### src/rtl/fifo_pkg.sv
// rtl/fifo_pkg.sv - shared constants for the master/FIFO/memory-slave path
// Holds the datapath width shared by the master, async FIFO and mem_slave,
// plus the mem_slave FSM state encoding.
package fifo_pkg;

  localparam int DATA_W = 8;

  localparam logic [1:0] ST_IDLE  = 2'd0;
  localparam logic [1:0] ST_FETCH = 2'd1;
  localparam logic [1:0] ST_STORE = 2'd2;

endpackage

### src/rtl/mem_slave_ram.sv
// rtl/mem_slave_ram.sv - simple dual-port RAM, sync write, registered read
// Ports:
//   clk      - clock, all flops on rising edge
//   rst_n    - async active-low reset (read register only; array not reset)
//   we       - write enable
//   wr_addr  - write address
//   wr_data  - write data
//   rd_addr  - read address
//   rd_data  - registered read data; same-edge write returns old contents
module mem_slave_ram #(
  parameter int DATA_W = 8,
  parameter int DEPTH  = 16,
  parameter int ADDR_W = 4
) (
  input  logic              clk,
  input  logic              rst_n,
  input  logic              we,
  input  logic [ADDR_W-1:0] wr_addr,
  input  logic [DATA_W-1:0] wr_data,
  input  logic [ADDR_W-1:0] rd_addr,
  output logic [DATA_W-1:0] rd_data
);

  logic [DATA_W-1:0] r_mem [DEPTH];

  always_ff @(posedge clk) begin
    if (we) begin
      r_mem[wr_addr] <= wr_data;
    end
  end

  // Both blocks sample on the same edge, so the read sees the pre-write word.
  always_ff @(posedge clk or negedge rst_n) begin
    if (!rst_n) begin
      rd_data <= '0;
    end else begin
      rd_data <= r_mem[rd_addr];
    end
  end

endmodule

### src/rtl/mem_slave.sv
// rtl/mem_slave.sv - pops the master-to-memory FIFO into a local byte RAM
// Ports:
//   clk_mem       - single clock
//   reset_n       - async active-low reset
//   fifo_data_out - FIFO read data, valid the cycle after a pop
//   fifo_empty    - FIFO empty flag (already in clk_mem domain)
//   r_en          - FIFO pop request, one cycle per pop (state-decoded)
//   clear         - sync clear of write pointer and count
//   rd_addr       - readback address
//   rd_data       - registered readback data
//   wr_ptr        - next write address
//   count         - valid words, saturating at DEPTH
//   mem_full      - count == DEPTH
//   busy          - FSM not idle
module mem_slave
  import fifo_pkg::*;
#(
  parameter int DATA_W = fifo_pkg::DATA_W,
  parameter int DEPTH  = 16,
  parameter int ADDR_W = 4,
  parameter int WRAP   = 0
) (
  input  logic              clk_mem,
  input  logic              reset_n,
  input  logic [DATA_W-1:0] fifo_data_out,
  input  logic              fifo_empty,
  output logic              r_en,
  input  logic              clear,
  input  logic [ADDR_W-1:0] rd_addr,
  output logic [DATA_W-1:0] rd_data,
  output logic [ADDR_W-1:0] wr_ptr,
  output logic [ADDR_W:0]   count,
  output logic              mem_full,
  output logic              busy
);

  localparam logic [ADDR_W:0] LP_DEPTH = (ADDR_W+1)'(DEPTH);

  logic [1:0]        r_state;
  logic [1:0]        w_state_nxt;
  logic [ADDR_W-1:0] r_wr_ptr;
  logic [ADDR_W:0]   r_count;

  logic              w_full;
  logic              w_room;
  logic              w_store;
  logic [ADDR_W-1:0] w_wr_addr;
  logic [ADDR_W:0]   w_base_cnt;
  logic [ADDR_W:0]   w_cnt_post;
  logic              w_room_next;

  assign w_full  = (r_count == LP_DEPTH);
  assign w_room  = !w_full || (WRAP != 0);
  assign w_store = (r_state == ST_STORE);

  // A clear coinciding with a store rebases the in-flight byte to address 0
  // so the popped byte is kept rather than dropped.
  assign w_wr_addr  = clear ? '0 : r_wr_ptr;
  assign w_base_cnt = clear ? '0 : r_count;
  assign w_cnt_post = (w_base_cnt == LP_DEPTH) ? LP_DEPTH : w_base_cnt + 1'b1;
  assign w_room_next = (w_cnt_post != LP_DEPTH) || (WRAP != 0);

  always_comb begin
    w_state_nxt = ST_IDLE;
    case (r_state)
      ST_IDLE:  w_state_nxt = (!fifo_empty && w_room) ? ST_FETCH : ST_IDLE;
      ST_FETCH: w_state_nxt = ST_STORE;
      ST_STORE: w_state_nxt = (!fifo_empty && w_room_next) ? ST_FETCH : ST_IDLE;
      default:  w_state_nxt = ST_IDLE;
    endcase
  end

  always_ff @(posedge clk_mem or negedge reset_n) begin
    if (!reset_n) begin
      r_state  <= ST_IDLE;
      r_wr_ptr <= '0;
      r_count  <= '0;
    end else begin
      r_state <= w_state_nxt;
      if (w_store) begin
        // Power-of-two depth: the pointer wraps naturally.
        r_wr_ptr <= w_wr_addr + 1'b1;
        r_count  <= w_cnt_post;
      end else if (clear) begin
        r_wr_ptr <= '0;
        r_count  <= '0;
      end
    end
  end

  mem_slave_ram #(
    .DATA_W (DATA_W),
    .DEPTH  (DEPTH),
    .ADDR_W (ADDR_W)
  ) u_ram (
    .clk     (clk_mem),
    .rst_n   (reset_n),
    .we      (w_store),
    .wr_addr (w_wr_addr),
    .wr_data (fifo_data_out),
    .rd_addr (rd_addr),
    .rd_data (rd_data)
  );

  assign r_en     = (r_state == ST_FETCH);
  assign busy     = (r_state != ST_IDLE);
  assign wr_ptr   = r_wr_ptr;
  assign count    = r_count;
  assign mem_full = w_full;

endmodule

### config.mk
export PLATFORM = asap7
export DESIGN_NAME = mem_slave
export DESIGN_NICKNAME = d
export VERILOG_FILES = /design/src/rtl/fifo_pkg.sv /design/src/rtl/mem_slave_ram.sv /design/src/rtl/mem_slave.sv
export SDC_FILE = /design/constraint.sdc
export NUM_CORES = 1
export LEC_CHECK = 0
export ABC_AREA = 1
export BUFFER_PORTS_ARGS = -buffer_cell BUFx4_ASAP7_75t_R
export CAP_MARGIN = 20
export CORE_MARGIN = 0.5
export CORE_UTILIZATION = 56
export CORNER = TC
export CTS_BUF_LIST = BUFx2_ASAP7_75t_R BUFx4_ASAP7_75t_R BUFx8_ASAP7_75t_R
export CTS_CLUSTER_DIAMETER = 5
export CTS_CLUSTER_SIZE = 16
export DETAILED_ROUTE_END_ITERATION = 7
export GPL_TIMING_DRIVEN = 0
export PLACE_DENSITY = 0.72
export SLEW_MARGIN = 20
export SYNTH_ARGS = -nofsm -noshare
export SYNTH_HDL_FRONTEND = slang
export SYNTH_SLANG_ARGS = --single-unit
### constraint.sdc
# times in ps, capacitances in fF
create_clock -name clk_mem -period 510 [get_ports clk_mem]
set_input_delay 102 -clock clk_mem [delete_from_list [all_inputs] [get_ports clk_mem]]
set_output_delay 102 -clock clk_mem [all_outputs]
set_load 2 [all_outputs]
### asap7_excerpts/config.mk
# Excerpt of asap7/config.mk
# The design's config.mk overrides what is set with ?=.
export DONT_USE_CELLS          = *x1p*_ASAP7* *xp*_ASAP7*
export DONT_USE_CELLS          += SDF* ICG*
export PLACE_DENSITY ?= 0.60
export MIN_ROUTING_LAYER       ?= M2
export MIN_CLK_ROUTING_LAYER   ?= M4
export MAX_ROUTING_LAYER       ?= M7
### asap7_excerpts/tech.lef
# Excerpt of asap7/lef/asap7_tech_1x_201209.lef
LAYER M2
  TYPE ROUTING ;
  DIRECTION HORIZONTAL ;
  WIDTH 0.018 ;
  PITCH 0.045 0.036 ;
END M2
LAYER M3
  TYPE ROUTING ;
  DIRECTION VERTICAL ;
  PITCH 0.036 ;
  WIDTH 0.018 ;
END M3
LAYER M4
  TYPE ROUTING ;
  DIRECTION HORIZONTAL ;
  PITCH 0.048 ;
  WIDTH 0.024 ;
END M4
LAYER M5
  TYPE ROUTING ;
  DIRECTION VERTICAL ;
  PITCH 0.048 ;
  WIDTH 0.024 ;
END M5
LAYER M6
  TYPE ROUTING ;
  DIRECTION HORIZONTAL ;
  PITCH 0.064 ;
  WIDTH 0.032 ;
END M6
LAYER M7
  TYPE ROUTING ;
  DIRECTION VERTICAL ;
  PITCH 0.064 ;
  WIDTH 0.032 ;
  TYPE ROUTING ;
  DIRECTION VERTICAL ;
END M7
# Excerpt of asap7/lef/asap7sc7p5t_28_R_1x_220121a.lef
SITE asap7sc7p5t
  CLASS CORE ;
  SIZE 0.054 BY 0.270 ;
END asap7sc7p5t
### asap7_excerpts/setRC.tcl
# Excerpt of asap7/setRC.tcl
# Resistance in kohm and capacitance in fF, per um of wire. Final timing uses extracted values instead.
set_layer_rc -layer M2 -resistance 4.62311E-02 -capacitance 1.84542E-01
set_layer_rc -layer M3 -resistance 3.63251E-02 -capacitance 1.53955E-01
set_layer_rc -layer M4 -resistance 2.03083E-02 -capacitance 1.89434E-01
set_layer_rc -layer M5 -resistance 1.93005E-02 -capacitance 1.71593E-01
set_layer_rc -layer M6 -resistance 1.18619E-02 -capacitance 1.76146E-01
set_layer_rc -layer M7 -resistance 1.25311E-02 -capacitance 1.47030E-01
set_wire_rc -signal -resistance 3.23151E-02 -capacitance 1.73323E-01
set_wire_rc -clock -resistance 5.13971E-02 -capacitance 1.44549E-01
### asap7_excerpts/cells.lib
/* Parts of the Liberty data used for synthesis and timing (excerpt, values as in the source). It
   holds, for a selection of cell families, the type with the most instances after synthesis. It
   also covers part of the worst setup path after layout. Delay tables are given for some arcs of
   that path, cut to the rows and columns near its slews and loads. All files have the units and
   conditions of the first. Other cells, attributes and tables are omitted. */
/* asap7/lib/NLDM/asap7sc7p5t_AO_RVT_TT_nldm_211120.lib.gz */
library (asap7sc7p5t_AO_RVT_TT_nldm_211120) {
  delay_model : table_lookup;
  capacitive_load_unit (1,ff);
  leakage_power_unit : "1pW";
  time_unit : "1ps";
  voltage_unit : "1V";
  nom_temperature : 25;
  nom_voltage : 0.7;
  operating_conditions (PVT_0P7V_25C) {
    process : 1;
    temperature : 25;
    voltage : 0.7;
  }
  cell (AOI21x1_ASAP7_75t_R) {
    area : 0.11664;
    leakage_power () {
      value : 126.959;
    }
    pin (Y) {
      direction : output;
      function : "(!A1 * !B) + (!A2 * !B)";
    }
    pin (A1) {
      direction : input;
      capacitance : 1.11252;
      rise_capacitance : 1.09883;
      fall_capacitance : 1.11252;
    }
    pin (A2) {
      direction : input;
      capacitance : 0.963289;
      rise_capacitance : 0.963289;
      fall_capacitance : 0.962465;
    }
    pin (B) {
      direction : input;
      capacitance : 1.13437;
      rise_capacitance : 1.13437;
      fall_capacitance : 1.1324;
    }
  }
}
/* asap7/lib/NLDM/asap7sc7p5t_INVBUF_RVT_TT_nldm_220122.lib.gz */
library (asap7sc7p5t_INVBUF_RVT_TT_nldm_211120) {
  lu_table_template (delay_template_7x7_x1) {
    variable_1 : input_net_transition;
    variable_2 : total_output_net_capacitance;
  }
  cell (BUFx4_ASAP7_75t_R) {
    area : 0.10206;
    pin (Y) {
      direction : output;
      function : "A";
      timing () {
        related_pin : "A";
        timing_sense : positive_unate;
        timing_type : combinational;
        cell_fall (delay_template_7x7_x1) {
          index_1 ("5, 10, 20");
          index_2 ("2.88, 5.76, 11.52");
          values ( \
            "26.2343, 29.8807, 35.8191", \
            "27.8941, 31.5193, 37.4587", \
            "31.4725, 35.1102, 41.0524" \
          );
        }
      }
    }
    pin (A) {
      direction : input;
      capacitance : 0.538751;
      rise_capacitance : 0.538751;
      fall_capacitance : 0.538594;
    }
  }
  cell (INVx1_ASAP7_75t_R) {
    area : 0.04374;
    leakage_power () {
      value : 51.1588;
    }
    pin (Y) {
      direction : output;
      function : "!A";
      timing () {
        related_pin : "A";
        timing_sense : negative_unate;
        timing_type : combinational;
        cell_fall (delay_template_7x7_x1) {
          index_1 ("10, 20, 40, 80");
          index_2 ("0.72, 1.44");
          values ( \
            "7.71302, 10.1596", \
            "10.1061, 13.3743", \
            "13.269, 17.8226", \
            "17.3575, 23.7179" \
          );
        }
      }
    }
    pin (A) {
      direction : input;
      capacitance : 0.619928;
      rise_capacitance : 0.619928;
      fall_capacitance : 0.619647;
    }
  }
}
/* asap7/lib/NLDM/asap7sc7p5t_OA_RVT_TT_nldm_211120.lib.gz */
library (asap7sc7p5t_OA_RVT_TT_nldm_211120) {
  cell (OAI21x1_ASAP7_75t_R) {
    area : 0.11664;
    leakage_power () {
      value : 140.085;
    }
    pin (Y) {
      direction : output;
      function : "(!A1 * !A2) + (!B)";
    }
    pin (A1) {
      direction : input;
      capacitance : 1.1124;
      rise_capacitance : 1.1124;
      fall_capacitance : 1.09705;
    }
    pin (A2) {
      direction : input;
      capacitance : 0.952497;
      rise_capacitance : 0.952497;
      fall_capacitance : 0.952422;
    }
    pin (B) {
      direction : input;
      capacitance : 1.25069;
      rise_capacitance : 1.24855;
      fall_capacitance : 1.25069;
    }
  }
}
/* asap7/lib/NLDM/asap7sc7p5t_SEQ_RVT_TT_nldm_220123.lib */
library (asap7sc7p5t_SEQ_RVT_TT_nldm_220123) {
  lu_table_template (delay_template_7x7) {
    variable_1 : input_net_transition;
    variable_2 : total_output_net_capacitance;
  }
  cell (DFFASRHQNx1_ASAP7_75t_R) {
    area : 0.37908;
    pin (QN) {
      direction : output;
      function : "IQN";
      timing () {
        related_pin : "CLK";
        timing_sense : non_unate;
        timing_type : rising_edge;
        cell_fall (delay_template_7x7) {
          index_1 ("5, 10, 20");
          index_2 ("0.72, 1.44");
          values ( \
            "52.3163, 58.133", \
            "54.0278, 59.8579", \
            "57.3852, 63.2169" \
          );
        }
      }
    }
    pin (CLK) {
      direction : input;
      capacitance : 0.462899;
      rise_capacitance : 0.462899;
      fall_capacitance : 0.461096;
    }
    pin (D) {
      direction : input;
      capacitance : 0.561679;
      rise_capacitance : 0.561679;
      fall_capacitance : 0.558755;
    }
    pin (RESETN) {
      direction : input;
      capacitance : 0.73979;
      rise_capacitance : 0.73979;
      fall_capacitance : 0.737324;
    }
    pin (SETN) {
      direction : input;
      capacitance : 1.07945;
      rise_capacitance : 1.07724;
      fall_capacitance : 1.07945;
    }
    ff (IQN,IQNN) {
      clear : "!SETN";
      clocked_on : "CLK";
      next_state : "!D";
      preset : "!RESETN";
    }
  }
  cell (DFFHQNx1_ASAP7_75t_R) {
    area : 0.2916;
    leakage_power () {
      value : 229.737;
    }
    pin (QN) {
      direction : output;
      function : "IQN";
    }
    pin (CLK) {
      direction : input;
      capacitance : 0.474736;
      rise_capacitance : 0.474467;
      fall_capacitance : 0.474736;
    }
    pin (D) {
      direction : input;
      capacitance : 0.558822;
      rise_capacitance : 0.558822;
      fall_capacitance : 0.555706;
    }
    ff (IQN,IQNN) {
      clocked_on : "CLK";
      next_state : "!D";
    }
  }
}
/* asap7/lib/NLDM/asap7sc7p5t_SIMPLE_RVT_TT_nldm_211120.lib.gz */
library (asap7sc7p5t_SIMPLE_RVT_TT_nldm_211120) {
  lu_table_template (delay_template_7x7_x1) {
    variable_1 : input_net_transition;
    variable_2 : total_output_net_capacitance;
  }
  cell (NAND2x1_ASAP7_75t_R) {
    area : 0.08748;
    leakage_power () {
      value : 91.2355;
    }
    pin (Y) {
      direction : output;
      function : "(!A) + (!B)";
      timing () {
        related_pin : "B";
        timing_sense : negative_unate;
        timing_type : combinational;
        cell_rise (delay_template_7x7_x1) {
          index_1 ("10, 20, 40, 80");
          index_2 ("0.72, 1.44, 2.88, 5.76");
          values ( \
            "10.162, 13.1686, 19.0423, 30.5922", \
            "13.3084, 16.7799, 22.6515, 34.1504", \
            "17.7759, 22.5123, 29.8862, 41.8162", \
            "24.1527, 30.6965, 40.686, 55.8825" \
          );
        }
      }
    }
    pin (A) {
      direction : input;
      capacitance : 0.990183;
      rise_capacitance : 0.990183;
      fall_capacitance : 0.953971;
    }
    pin (B) {
      direction : input;
      capacitance : 0.990331;
      rise_capacitance : 0.988843;
      fall_capacitance : 0.990331;
    }
  }
  cell (NOR3x1_ASAP7_75t_R) {
    area : 0.16038;
    pin (Y) {
      direction : output;
      function : "(!A * !B * !C)";
      timing () {
        related_pin : "B";
        timing_sense : negative_unate;
        timing_type : combinational;
        cell_fall (delay_template_7x7_x1) {
          index_1 ("20, 40");
          index_2 ("0.72, 1.44, 2.88");
          values ( \
            "15.4353, 18.0565, 22.9259", \
            "20.5131, 23.8804, 29.8955" \
          );
        }
      }
    }
    pin (A) {
      direction : input;
      capacitance : 1.31584;
      rise_capacitance : 1.31584;
      fall_capacitance : 1.31276;
    }
    pin (B) {
      direction : input;
      capacitance : 1.27821;
      rise_capacitance : 1.22697;
      fall_capacitance : 1.27821;
    }
    pin (C) {
      direction : input;
      capacitance : 1.2352;
      rise_capacitance : 1.17855;
      fall_capacitance : 1.2352;
    }
  }
}
# Yosys cells after proc, flatten, opt, wreduce, memory -nomap -nowiden

Memory sizes are Yosys's and may differ from the RTL's. A register that Yosys moved wholly into a read port is not among the register bits.
Index checks and enable logic that the tools add are counted.

Register bits: 11
Bits in latches: 0
Memory bits (writable): 128
Memory bits (read-only): 0
Input port bits: 16
Output and inout port bits: 20
Word-level logic and storage cells: 28
Memories kept: 1

$add $sub $neg: 2
Multipliers: 0
Divide/modulo/power cells: 0
Order comparisons: 0
Equality and inequality tests: 5
Shift-type cells: 0
Mux-type cells: 10
Bitwise operators: 0
Reductions and logical operators: 7

Memory list:

| name        | words | width | read ports | clocked after Yosys merged registers in | write ports | line                | text |
|---|---|---|---|---|---|---|---|
| u_ram.r_mem | 16    | 8     | 1          | 1                                       | 1           | mem_slave_ram.sv:24 | `logic [DATA_W-1:0] r_mem [DEPTH];` |

Operators by type and width:

| kind                                                                   | number |
|---|---|
| 5-bit two-way mux                                                      | 3 |
| 5-bit equality test (second input constant)                            | 2 |
| 4-bit two-way mux                                                      | 2 |
| 2-bit case mux with 3 select lines                                     | 1 |
| 5-bit by 1-bit adder with 5-bit output (second input constant)         | 1 |
| 5-bit != test (second input constant)                                  | 1 |
| 4-bit by 1-bit adder with 4-bit output (second input constant)         | 1 |
| 1-bit two-way mux                                                      | 4 |
| 1-bit zero test                                                        | 3 |
| 2-bit by 1-bit equality test with 1-bit output (second input constant) | 1 |
| 2-bit equality test (second input constant)                            | 1 |
| 1-bit logical AND                                                      | 2 |
| 2-bit zero test                                                        | 1 |
| 2-bit nonzero test                                                     | 1 |

# Depth between registers and ports, before layout

Word-level depth: 7
Gate-level depth with buffers: 9
Gate-level depth less buffers: 7

# Cells and area by module

From an unflattened synthesis, not the netlist that was laid out.

Cells, all modules: 793
Area, all modules: 109.146 um^2

Modules (own cells, without submodules):

| module        | times used | cells each | area each (um^2) | sequential area each (um^2) |
|---|---|---|---|---|
| mem_slave_ram | 1          | 718        | 98.225           | 40.357 |
| mem_slave     | 1          | 75         | 10.920           | 4.170 |

# Worst setup path before layout

OpenSTA, ideal clock, no wires.

Kind: input -> register
Start point: in clear
End point: reg r_wr_ptr[3], in the netlist wr_ptr[3]
Setup time: 19.0 ps
Arrival time: 288.6 ps
Data required time: 491.0 ps
Slack: 202.4 ps
Stages on the path: 6
Buffers on the path: 2
Path through: BUFx12f > NOR2x2 > NAND3x1 > BUFx3 > NOR2x2 > XOR2x2

Longest elaborated chain between the ends: 3

Ends and longest elaborated chain:

| what                                   | line            | text |
|---|---|---|
| start: declaration                     | mem_slave.sv:28 | `input logic clear,` |
| 4-bit two-way mux *                    | -               |  |
| 4-bit by 1-bit adder with 4-bit output | mem_slave.sv:82 | `r_wr_ptr <= w_wr_addr + 1'b1;` |
| 4-bit two-way mux *                    | mem_slave.sv:80 | `if (w_store) begin` |
| end signal: assignment                 | mem_slave.sv:82 |  |
| end: declaration                       | mem_slave.sv:41 | `logic [ADDR_W-1:0] r_wr_ptr;` |

Every way passes the cells marked *; elsewhere a longest branch is shown, timed or not.

# Worst setup path after layout

Start point: reg r_count[3], in the netlist count[3]
End point: out mem_full

Longest elaborated chain between the ends: 1

Ends and longest elaborated chain:

| what                     | line            | text |
|---|---|---|
| start: declaration       | mem_slave.sv:42 | `logic [ADDR_W:0] r_count;` |
| start signal: assignment | mem_slave.sv:83 | `r_count <= w_cnt_post;` |
| 5-bit equality test      | mem_slave.sv:52 | `assign w_full = (r_count == LP_DEPTH);` |
| end: declaration         | mem_slave.sv:33 | `output logic mem_full,` |

No other way between the ends.

# Use of the excerpt's cells after synthesis

Instances and area:

| cell                          | number | area of all instances (um^2) |
|---|---|---|
| NAND2x1                       | 284    | 24.844 |
| DFFHQNx1                      | 128    | 37.325 |
| AOI21x1                       | 90     | 10.498 |
| OAI21x1                       | 89     | 10.381 |
| INVx1                         | 64     | 2.799 |
| DFFASRHQNx1                   | 19     | 7.203 |
| NOR3x1                        | 3      | 0.481 |
| types not in the excerpt (21) | 244    | 23.853 |
| all cells                     | 921    | 117.384 |

# Cell delays on the worst setup path of the routed design

Extracted parasitics: loads include the wires, and delays are computed at the effective capacitance, not at the whole load.

Kind: register -> output
Clock arrival at the launching flip-flop: 78.6 ps

Arc by arc:

| cell        | timing arc | edges        | input wire delay (ps) | slew at the input (ps) | fanout | load capacitance (fF) | cell delay (ps) | output arrival (ps) |
|---|---|---|---|---|---|---|---|---|
| DFFASRHQNx1 | CLK -> QN  | rise -> fall | 0.0                   | 18.2                   | 1      | 0.58                  | 55.6            | 134.2 |
| BUFx2       | A -> Y     | fall -> fall | 0.0                   | 19.5                   | 5      | 5.97                  | 31.4            | 165.7 |
| INVx1       | A -> Y     | fall -> rise | 1.5                   | 26.6                   | 2      | 1.91                  | 19.1            | 186.3 |
| NOR3x1      | B -> Y     | rise -> fall | 0.2                   | 23.6                   | 2      | 2.14                  | 21.5            | 208.0 |
| NAND2x1     | B -> Y     | fall -> rise | 0.1                   | 28.7                   | 2      | 1.67                  | 20.2            | 228.4 |
| INVx1       | A -> Y     | rise -> fall | 0.1                   | 22.9                   | 1      | 0.57                  | 9.8             | 238.3 |
| BUFx4       | A -> Y     | fall -> fall | 0.0                   | 9.9                    | 1      | 2.11                  | 26.8            | 265.2 |

Arrival time: 265.4 ps
Data required time: 408.0 ps
Slack: 142.6 ps

==> impl_metrics.yaml <==
floorplan:
  rows: 53
  start_util_pct: 56.9
  core_sq_um: 206
  dieArea_sq_um: 240
  ios: 36
  die_x_microns: 15.5
  die_y_microns: 15.5
sta:
  hold_viol: 0
  fin_skew_ps: 5.40
  layout_min_cycle_time_ps: 367
  finalMaxSlewViolations: 0
  rsz0062_at_grt: "false"
  fmax_mhz: 2720
  fin_tns_setup_ps: 0
  worst_pin_slew_ps: 109
  layout_worst_path_cycle_share_pct: 72.0
  slew_headroom_pct: 65.9
  whs_ps: 27.0
  setup_viol: 0
cts:
  hold_buffers: 0
  ctsResizeCount: 0
  cts_setup_buffers: 0
  clk_latency_ps: 80
  cts_num_sinks: 147
  cts_root_buffer: "BUFx4"
  clkTransAtPathRegs_ps: 18
  numCtsBuffers: 17
  clockBufferDepth: 2
  cts_max_level: 4
  cts_tree: "built"
cells_and_area:
  drive_gt1_share_pct: 15.8
  num_antenna_cells: 0
  fin_util_pct: 62.0
  n_fill_cell: 1169
  syn2layout_area_growth_pct: 8.90
  multi_input_area_sq_um: 63.7
  ff_latch_area_sq_um: 44.5
  fin_cells: 1100
  layout.nets: 997
worst_setup_path:
  reg2reg_slack_ps: 186
  path_class: "reg2out"
  arrival_ps: 265
  cp-end-kind: "output port"
  cpMostUsedCell: "INVx1"
  cp_slowest_cell: "DFFASRHQNx1"
  crit_chain: "BUFx2, INVx1, NOR3x1, NAND2x1, INVx1, BUFx4"
  worstReg2RegStart: "r_state[0]$_DFF_PN0_"
  reg2reg_to: "wr_ptr[3]$_DFF_PN0_"
  worstSetupStartpointType: "flip-flop"
  r2r_cells: 6
  cp_max_fo: 5
  max_stage_delay_ps: 56
  required_ps: 408
logic_synthesis:
  yosys.area.top_type_share_pct: 31.8
  yosysWarnings: 1
  synth_area_sq_um: 117
  ys_seq_area_share_pct: 37.9
  syn-instance-count: 921
  yosys.area.top_type: "DFFHQNx1"
  syn_area_per_cell_sq_um: 0.127
  ys.flop_type: "DFFHQNx1"
  synthTopCellsByCount: "284 x NAND2x1, 128 x DFFHQNx1, 90 x AOI21x1, 89 x OAI21x1, 70 x AO21x1"
  synthArstFlopShare_pct: 12.9
  synth_cell_type_count: 28
  synthTopCellsByArea: "DFFHQNx1 32%, NAND2x1 21%, AOI21x1 8.9%"
  synth-seq-cells: 147
  synth.most_common_cell: "NAND2x1"
run:
  cap_viol_max_count: 0
global_routing:
  grt_overflow_total: 0
  grtUsageTotal_pct: 13.4
  grt_first_pass_wirelength_microns: 3880
  grt_max_degree: 20
  grt_pass1_vias: 6924
pwr:
  vdd_ir_drop_max_mv: 2.35
  total_power_uw: 774
  cellPowerDensity_nw_per_um2: 6060
  p_leak_uw: 0.111
routing:
  drt_iter0_markers: 161
  wl_per_cell_microns: 2.35
  drt_wl_total_microns: 2590
  ant_nets: 0
  dr.pass1.iters: 3
  vias: 7791
  drc_errors: 0
  viasPerCell: 7.08
placement:
  port_buffers: 23
  dp_hpwl_microns: 1890
  routabilityCongestion: 0.583
  dpl.cell_count: 1068
hold_path:
  hp-class: "in2async"
run_status:
  status: "complete, no violations"
-- cell usage in the layout (no fill, tap or decap), types with 18 or more instances in the layout --
cell type | netlist | final
BUFx2 | 47 | 51
BUFx4 | 0 | 24
NAND2x1 | 284 | 284
INVx1 | 64 | 64
DFFASRHQNx1 | 19 | 19
AO21x1 | 70 | 70
BUFx8 | 0 | 18
OAI21x1 | 89 | 89
AOI21x1 | 90 | 90
DFFHQNx1 | 128 | 128
TIEHIx1 | 1 | 19
NOR2x1 | 48 | 48
-- report_power, final --
| part | internal, uW | switching, uW | leakage, uW | total, uW |
|---|---|---|---|---|
| registers | 370 | 18.7 | 0.0307 | 388 |
| logic | 44.6 | 73.5 | 0.0747 | 118 |
| clock network | 136 | 131 | 0.00543 | 268 |
| total | 551 | 224 | 0.111 | 774 |
-- worst max-delay path by stage --
stage	from	to	slack [ps]	cells past startpoint
after global routing	count[2]$_DFF_PN0_	mem_full	129	5
after detailed placement	rd_addr[2]	u_ram.rd_data[2]$_DFF_PN0_	161	7
final	count[3]$_DFF_PN0_	mem_full	143	6
after floorplan	clear	wr_ptr[3]$_DFF_PN0_	202	6
after global placement	rd_addr[2]	u_ram.rd_data[2]$_DFF_PN0_	161	7
after CTS	count[2]$_DFF_PN0_	mem_full	139	5
-- flip-flops by register name (all words and copies together), names as in the netlist --
name	count
u_ram.rd_data	8
wr_ptr	4
count	5
r_state	2
u_ram.r_mem	128
-- cells by family (layout without fill, tap and decap cells) --
kind of cell           count (synthesis)  count (layout)  share of synthesized area (%)
AND/OR/NAND/NOR                      381             381                           30.3
AO/OA/AOI/OAI                        252             252                           23.3
flip-flops                           147             147                           37.9
buffers and inverters                135             190                           7.78
XOR/XNOR                               5               5                          0.683
other                                  1              19                         0.0373
-- cell type report --
class                           count  share of cell area (%)
Sequential cell                   147                    34.8
Tie cell                           19                   0.650
Clock inverter                      9                   0.536
Multi-Input combinational cell    638                    49.8
Timing Repair Buffer               23                    1.84
Buffer                             61                    4.44
Inverter                           74                    2.70
Tap cell                          106                    2.42
Clock buffer                       23                    2.77
-- critical path, delay by kind of cell, from the launching register on --
| family | cells | cell delay (ps) |
|---|---|---|
| DFF | 1 | 56 |
| buffers and inverters | 4 | 87 |
| and+or+nand+nor | 2 | 42 |
-- stage by stage --
stage / area (sq um) / setup slack, ps
finish: 128 / 143
global route: 128 / 129
CTS: 128 / 139
detailed placement: 124 / 161
global placement: 124 / 161
floorplan: 118 / 202
-- per-layer routing --
metal | routed length [microns] | track usage [%] | vias to the layer above
M3 | 1310 | 27.2 | 356
M1 | - | - | 3017
M4 | 208 | 2.40 | 38
M7 | 0 | 0 | -
M6 | 0 | 0 | 0
M2 | 1040 | 32.9 | 4380
M5 | 35 | 2.52 | 0
(Power assumes the default switching activity.)
